<file path="src/rtl/diad_trace_tx_pkg.sv">
// ----------------------------------------------------------------------------
// diad_trace_tx_pkg : shared trace frame constants and serializer states
// Rev 1.0
// ----------------------------------------------------------------------------
`default_nettype none

package diad_trace_tx_pkg;

  localparam logic [7:0] TRACE_SYNC        = 8'hA5;
  localparam int         TRACE_FRAME_BYTES = 12;
  localparam int         TRACE_FRAME_W     = TRACE_FRAME_BYTES * 8;
  localparam logic [3:0] TRACE_NO_GP       = 4'hF;

  typedef enum logic [0:0] {
    ST_IDLE = 1'b0,
    ST_SEND = 1'b1
  } tx_state_e;

endpackage

`default_nettype wire

</file>
<file path="src/rtl/diad_trace_tx_fifo.sv">
// ----------------------------------------------------------------------------
// diad_trace_tx_fifo : synchronous record FIFO, head visible on o_rdata
// Rev 1.0
// ----------------------------------------------------------------------------
`default_nettype none

module diad_trace_tx_fifo #(
  parameter int WIDTH = 8,
  parameter int DEPTH = 8
) (
  input  logic                     i_clk,
  input  logic                     i_rst_n,
  input  logic                     i_push,
  input  logic                     i_pop,
  input  logic [WIDTH-1:0]         i_wdata,
  output logic [WIDTH-1:0]         o_rdata,
  output logic                     o_full,
  output logic                     o_empty,
  output logic [$clog2(DEPTH):0]   o_count
);

  localparam int AW    = $clog2(DEPTH);
  localparam int CNT_W = AW + 1;

  logic [WIDTH-1:0] r_mem [DEPTH];
  logic [AW-1:0]    r_wr_ptr;
  logic [AW-1:0]    r_rd_ptr;
  logic [CNT_W-1:0] r_count;
  logic             w_do_push;
  logic             w_do_pop;

  assign o_full    = (r_count == CNT_W'(DEPTH));
  assign o_empty   = (r_count == '0);
  assign o_count   = r_count;
  assign o_rdata   = r_mem[r_rd_ptr];
  // A full FIFO still takes a push when the head leaves on the same edge.
  assign w_do_pop  = i_pop && !o_empty;
  assign w_do_push = i_push && (!o_full || w_do_pop);

  always_ff @(posedge i_clk or negedge i_rst_n) begin
    if (!i_rst_n) begin
      r_wr_ptr <= '0;
      r_rd_ptr <= '0;
      r_count  <= '0;
    end else begin
      if (w_do_push) r_wr_ptr <= r_wr_ptr + 1'b1;
      if (w_do_pop)  r_rd_ptr <= r_rd_ptr + 1'b1;
      case ({w_do_push, w_do_pop})
        2'b10:   r_count <= r_count + 1'b1;
        2'b01:   r_count <= r_count - 1'b1;
        default: r_count <= r_count;
      endcase
    end
  end

  always_ff @(posedge i_clk) begin
    if (w_do_push) r_mem[r_wr_ptr] <= i_wdata;
  end

endmodule

`default_nettype wire

</file>
<file path="src/rtl/diad_trace_tx.sv">
// ----------------------------------------------------------------------------
// diad_trace_tx : WB retirement capture, record FIFO and 12-byte frame serializer
// Rev 1.0
// ----------------------------------------------------------------------------
`default_nettype none

module diad_trace_tx
  import diad_trace_tx_pkg::*;
#(
  parameter int DEPTH   = 8,
  parameter int PC_W    = 24,
  parameter int INSTR_W = 24,
  parameter int DATA_W  = 24
) (
  input  logic               iw_clk,
  input  logic               iw_rst_n,
  input  logic               iw_en,
  input  logic               iw_wb_valid,
  input  logic [PC_W-1:0]    iw_wb_pc,
  input  logic [INSTR_W-1:0] iw_wb_instr,
  input  logic [3:0]         iw_wb_tgt_gp,
  input  logic [DATA_W-1:0]  iw_wb_result,
  output logic [7:0]         ow_tx_data,
  output logic               ow_tx_valid,
  input  logic               iw_tx_ready,
  output logic [7:0]         ow_drop_cnt,
  output logic               ow_busy
);

  localparam int RES_LSB = 0;
  localparam int TGT_LSB = DATA_W;
  localparam int INS_LSB = TGT_LSB + 4;
  localparam int PC_LSB  = INS_LSB + INSTR_W;
  localparam int SEQ_LSB = PC_LSB + PC_W;
  localparam int REC_W   = SEQ_LSB + 8;

  tx_state_e                r_state;
  logic [TRACE_FRAME_W-1:0] r_shift;
  logic [3:0]               r_idx;
  logic [7:0]               r_seq;
  logic [7:0]               r_drop_cnt;

  logic                     w_offer;
  logic                     w_hs;
  logic                     w_last;
  logic                     w_pop;
  logic                     w_push;
  logic                     w_full;
  logic                     w_empty;
  logic [$clog2(DEPTH):0]   w_count;
  logic [REC_W-1:0]         w_rec_in;
  logic [REC_W-1:0]         w_rec_out;
  logic [TRACE_FRAME_W-1:0] w_frame;

  assign w_offer  = iw_en & iw_wb_valid;
  assign w_hs     = (r_state == ST_SEND) && iw_tx_ready;
  assign w_last   = (r_idx == 4'(TRACE_FRAME_BYTES - 1));
  assign w_pop    = !w_empty && ((r_state == ST_IDLE) || (w_hs && w_last));
  assign w_push   = w_offer && (!w_full || w_pop);
  assign w_rec_in = {r_seq, iw_wb_pc, iw_wb_instr, iw_wb_tgt_gp, iw_wb_result};

  diad_trace_tx_fifo #(
    .WIDTH (REC_W),
    .DEPTH (DEPTH)
  ) u_fifo (
    .i_clk   (iw_clk),
    .i_rst_n (iw_rst_n),
    .i_push  (w_push),
    .i_pop   (w_pop),
    .i_wdata (w_rec_in),
    .o_rdata (w_rec_out),
    .o_full  (w_full),
    .o_empty (w_empty),
    .o_count (w_count)
  );

  // Fields are zero-extended to fixed 24-bit slots so the frame layout never moves.
  assign w_frame = {TRACE_SYNC,
                    w_rec_out[SEQ_LSB +: 8],
                    24'(w_rec_out[PC_LSB  +: PC_W]),
                    24'(w_rec_out[INS_LSB +: INSTR_W]),
                    4'h0, w_rec_out[TGT_LSB +: 4],
                    24'(w_rec_out[RES_LSB +: DATA_W])};

  always_ff @(posedge iw_clk or negedge iw_rst_n) begin
    if (!iw_rst_n) begin
      r_state    <= ST_IDLE;
      r_shift    <= '0;
      r_idx      <= '0;
      r_seq      <= '0;
      r_drop_cnt <= '0;
    end else begin
      if (w_push) begin
        r_seq <= r_seq + 8'd1;
      end else if (w_offer && (r_drop_cnt != 8'hFF)) begin
        r_drop_cnt <= r_drop_cnt + 8'd1;
      end

      case (r_state)
        ST_IDLE: begin
          if (w_pop) begin
            r_shift <= w_frame;
            r_idx   <= '0;
            r_state <= ST_SEND;
          end
        end
        ST_SEND: begin
          if (w_hs) begin
            if (w_last && w_pop) begin
              r_shift <= w_frame;
              r_idx   <= '0;
            end else if (w_last) begin
              r_shift <= {r_shift[TRACE_FRAME_W-9:0], 8'h00};
              r_idx   <= '0;
              r_state <= ST_IDLE;
            end else begin
              r_shift <= {r_shift[TRACE_FRAME_W-9:0], 8'h00};
              r_idx   <= r_idx + 4'd1;
            end
          end
        end
        default: r_state <= ST_IDLE;
      endcase
    end
  end

  assign ow_tx_data  = r_shift[TRACE_FRAME_W-1 -: 8];
  assign ow_tx_valid = (r_state == ST_SEND);
  assign ow_drop_cnt = r_drop_cnt;
  assign ow_busy     = (w_count != '0) || (r_state == ST_SEND);

endmodule

`default_nettype wire

</file>
<file path="config.mk">
export PLATFORM = asap7
export DESIGN_NAME = diad_trace_tx
export DESIGN_NICKNAME = d
export VERILOG_FILES = /design/src/rtl/diad_trace_tx_pkg.sv /design/src/rtl/diad_trace_tx_fifo.sv /design/src/rtl/diad_trace_tx.sv
export SDC_FILE = /design/constraint.sdc
export NUM_CORES = 1
export LEC_CHECK = 0
export BUFFER_PORTS_ARGS = -buffer_cell BUFx2_ASAP7_75t_R
export CAP_MARGIN = 10
export CORE_MARGIN = 1
export CORE_UTILIZATION = 55
export CORNER = BC
export CTS_CLUSTER_SIZE = 16
export DETAILED_ROUTE_END_ITERATION = 8
export GPL_TIMING_DRIVEN = 0
export PLACE_DENSITY = 0.71
export SETUP_SLACK_MARGIN = 20.0
export SLEW_MARGIN = 5
export SYNTH_ARGS = -nofsm -noshare
export SYNTH_HDL_FRONTEND = slang
export SYNTH_SLANG_ARGS = --single-unit
</file>
<file path="constraint.sdc">
# times in ps, capacitances in fF
create_clock -name iw_clk -period 311 [get_ports iw_clk]
set_clock_uncertainty 5 [all_clocks]
set_input_delay 31.1 -clock iw_clk [delete_from_list [all_inputs] [get_ports iw_clk]]
set_output_delay 31.1 -clock iw_clk [all_outputs]
set_load 1 [all_outputs]
</file>
==> summary.md <==
| Metric | Value |
|---|---|
| Outcome | finished clean |
| Syn Inst Count | 3921 |
| Post-synth cell types | 43 |
| Leak | 347.2 nW |
| RSZ-0062 raised after global routing | yes |
| Share of cells above drive strength 1 | 30.98% |
| Initial DRC count | 847 |
| Crit-path leading delay family | simple AND/OR/NAND/NOR gates |
| Cell Area, Synth | 547.6 um^2 |
| Crit Path Class | flip-flop to flip-flop |
| GRT overflow | 0 |
| Worst-Margin Slew | 179.4 ps |
| Fin. Hold Viols | 0 |
| Crit. End Element | flip-flop |
| Routed WL per cell | 3.172 um |
| Register area share after synthesis | 44.58% |
| Crit path buf inv count | 2 |
| Num CTS Buffers | 55 |
| Area Growth Syn to Fin | 12.48% |
| CP startpoint kind | flip-flop |
| Skew-Pair Late Insertion Delay | 84 ps |
| Die height | 33.55 um |
| Req. time, crit path | 372 ps |
| Compound-cell area share of the yosys netlist | 35.46% |
| H-Tree Depth | 2 |
| Post-synth top area cell | DFFHQNx1 |
| CP Max Fanout | 10 |
| Final Max Tran Viols | 0 |
| Peak VDD IR | 11.49 mV |
| Crit-path slowest cell | DFFASRHQNx1 |
| Total GRT Usage | 16.19% |
| Synth Area per Inst | 0.1397 um^2 |
| Clock Sinks | 799 |
| M3 track demand over resource | 32.57% |
| Setup tns final | 0 ps |
| Main combinational cell family by area after synthesis | compound AO/OA/AOI/OAI gates |
| Fillers | 5198 |
| First-pass GRT wire length | 22120 um |
| Die footprint | 0.001126 mm^2 |
| Post-synthesis simple-gate area fraction | 11.77% |
| Most frequent cells in the layout | 768 x BUFx2, 672 x DFFHQNx1, 654 x AO21x1, 545 x AOI21x1, 534 x NAND2x1 |
| Synth Flop Type | DFFHQNx1 |
| Asr flop ratio synth | 15.89% |
| Routed Antenna Nets | 0 |
| Power per Cell Area | 35240 mW/mm^2 |
| Pin count of the biggest net entering global routing | 48 |
| Core Rows | 116 |
| Io pins | 99 |
| GPL Wtd Cong | 0.6254 |
| Hpwl dp | 10920 um |
| Core area | 986.0 um^2 |
| DR pass1 iterations | 5 |
| Global routing usage on M2 | 39.46% |
| Post-synthesis xor/xnor area fraction | 0.6443% |
| I/O Buffers | 98 |
| Initial core utilization | 55.54% |
| Ranking of synthesized cells by area | DFFHQNx1 36%, AOI21x1 12%, AO21x1 10% |
| Commonest non-fill, non-tap cell in the layout | BUFx2 |
| Most used cell, CP | AND2x2 |
| CP arrival | 345 ps |
| N_diodes | 0 |
| Clk slew on worst S/H paths | 13 ps |
| M4 GRT Util | 4.759% |
| Hold crit path type | input pin to flip-flop |
| Synth top area share | 35.78% |
| Final Instance Area | 616.0 um^2 |
| DRC Markers | 0 |
| WL final | 15510 um |
| Layout Nets | 4659 |
| Max-cap check violation count | 0 |
| Period utilization | 91.42% |
| Period minus WS final | 284.3 ps |
| GR peak layer | M2 |
| Final setup violating endpoints | 0 |
| Adder-cell share of the synthesized area | 0.03727% |
| Worst path max stage delay | 46 ps |
| Vias | 41579 |
| Number of global-route vias before repair | 35682 |
| Synth warnings | 1 |
| Post-Place Cell Area | 569.4 um^2 |
| CTS tree | built |
| F_max | 3517 MHz |
| Max-Slew Margin vs Limit | 43.93% |
| Critical-path cell list | NOR2x1 -> AND4x2 -> OA21x2 -> BUFx3 -> BUFx6f -> AND2x2 -> FAx1 -> AND2x2 -> AO22x1 -> XNOR2x2 |
| Clock buffer depth | 3 |
| Die width | 33.55 um |
| Clock root buffer | BUFx8 |
| DR vias/cell | 8.501 |
| Yosys reg bits | 799 |
-- final cells by class --
class | count | area [um^2] | area share, %
Sequential cell | 799 | 244.1 | 39.63
Multi-Input combinational cell | 2561 | 262.4 | 42.59
Tie cell | 127 | 5.555 | 0.9018
Inverter | 172 | 7.538 | 1.224
Buffer | 388 | 33.67 | 5.465
Timing Repair Buffer | 473 | 35.04 | 5.688
Tap cell | 291 | 8.486 | 1.378
Clock buffer | 80 | 19.23 | 3.122
-- power breakdown --
part | internal [mW] | total [mW] | switching (mW)
Sequential | 7.28 | 8.81 | 1.52
Clock | 1.70 | 3.13 | 1.43
Combinational | 4.65 | 9.77 | 5.12
-- cells by family after synthesis --
logic type	count (synthesis)
buf+inv	560
other cells	1
compound gates	1809
xor+xnor	22
flops	799
fa+ha+maj	1
simple gates	729
-- sequential cells by signal, summed over array words and instances (netlist names) --
register / flops
u_fifo.r_wr_ptr: 3
u_fifo.o_count: 4
r_seq: 8
ow_drop_cnt: 8
ow_tx_valid: 1
r_shift: 96
r_idx: 4
u_fifo.r_rd_ptr: 3
u_fifo.r_mem: 672
-- worst reg2reg max path, stage by stage, from the launching register on --
cell,delay [ps]
DFFASRHQNx1,46
NOR2x1,15
AND4x2,37
OA21x2,20
BUFx3,22
BUFx6f,29
AND2x2,20
FAx1,15
AND2x2,20
AO22x1,19
XNOR2x2,21
-- metrics by stage --
stage	util [%]	hold WS, ps	setup WS [ps]	std cells	total power [mW]
floorplan	-	9.197	38.88	4047	16.79
global placement	57.68	32.32	1.336	4436	18.17
detailed placement	57.75	32.68	0.5370	4438	18.26
CTS	62.47	0.008556	20.20	4891	21.59
global route	62.47	0.4323	17.40	4891	22.24
finish	62.47	3.713	26.68	4891	21.71
-- worst paths after layout --
check,from,to,slack [ps],cells after the start
setup / recovery,r_idx[1],u_fifo.o_count[2],27,10
hold / removal,iw_wb_instr[6],u_fifo.r_mem[0][34],4,5
setup reg to reg,r_idx[1],u_fifo.o_count[2],27,10
hold reg to reg,u_fifo.r_mem[1][80],u_fifo.r_mem[1][80],33,1
max in group asynchronous,iw_rst_n,r_shift[25],205,8
min in group asynchronous,iw_rst_n,r_shift[87],14,7
-- cell usage after synthesis (all sizes together), types with 10 or more instances --
master,number
BUF,388
OAI21,78
NAND2,536
NOR2,26
AND2,17
OR3,62
AO32,10
AOI22,76
AO21,654
INV,172
DFFASRHQN,127
OA211,82
XNOR2,15
AND3,67
AOI21,545
OA21,247
AO33,102
DFFHQN,672
-- repair_timing --
action                                  in CTS  in global routing
hold buffers                               370                  0
setup buffers                                3                  0
endpoints found under the hold margin      666                  0
endpoints found under the setup margin       1                  5
gates resized for setup                      3                  2
-- per-layer routing --
metal	up-vias	wire, um
M7	-	0
M6	0	8
M5	12	294
M4	245	2198
M3	3050	7439
M2	23395	5572
M1	14877	-
(Power assumes the default switching activity.)
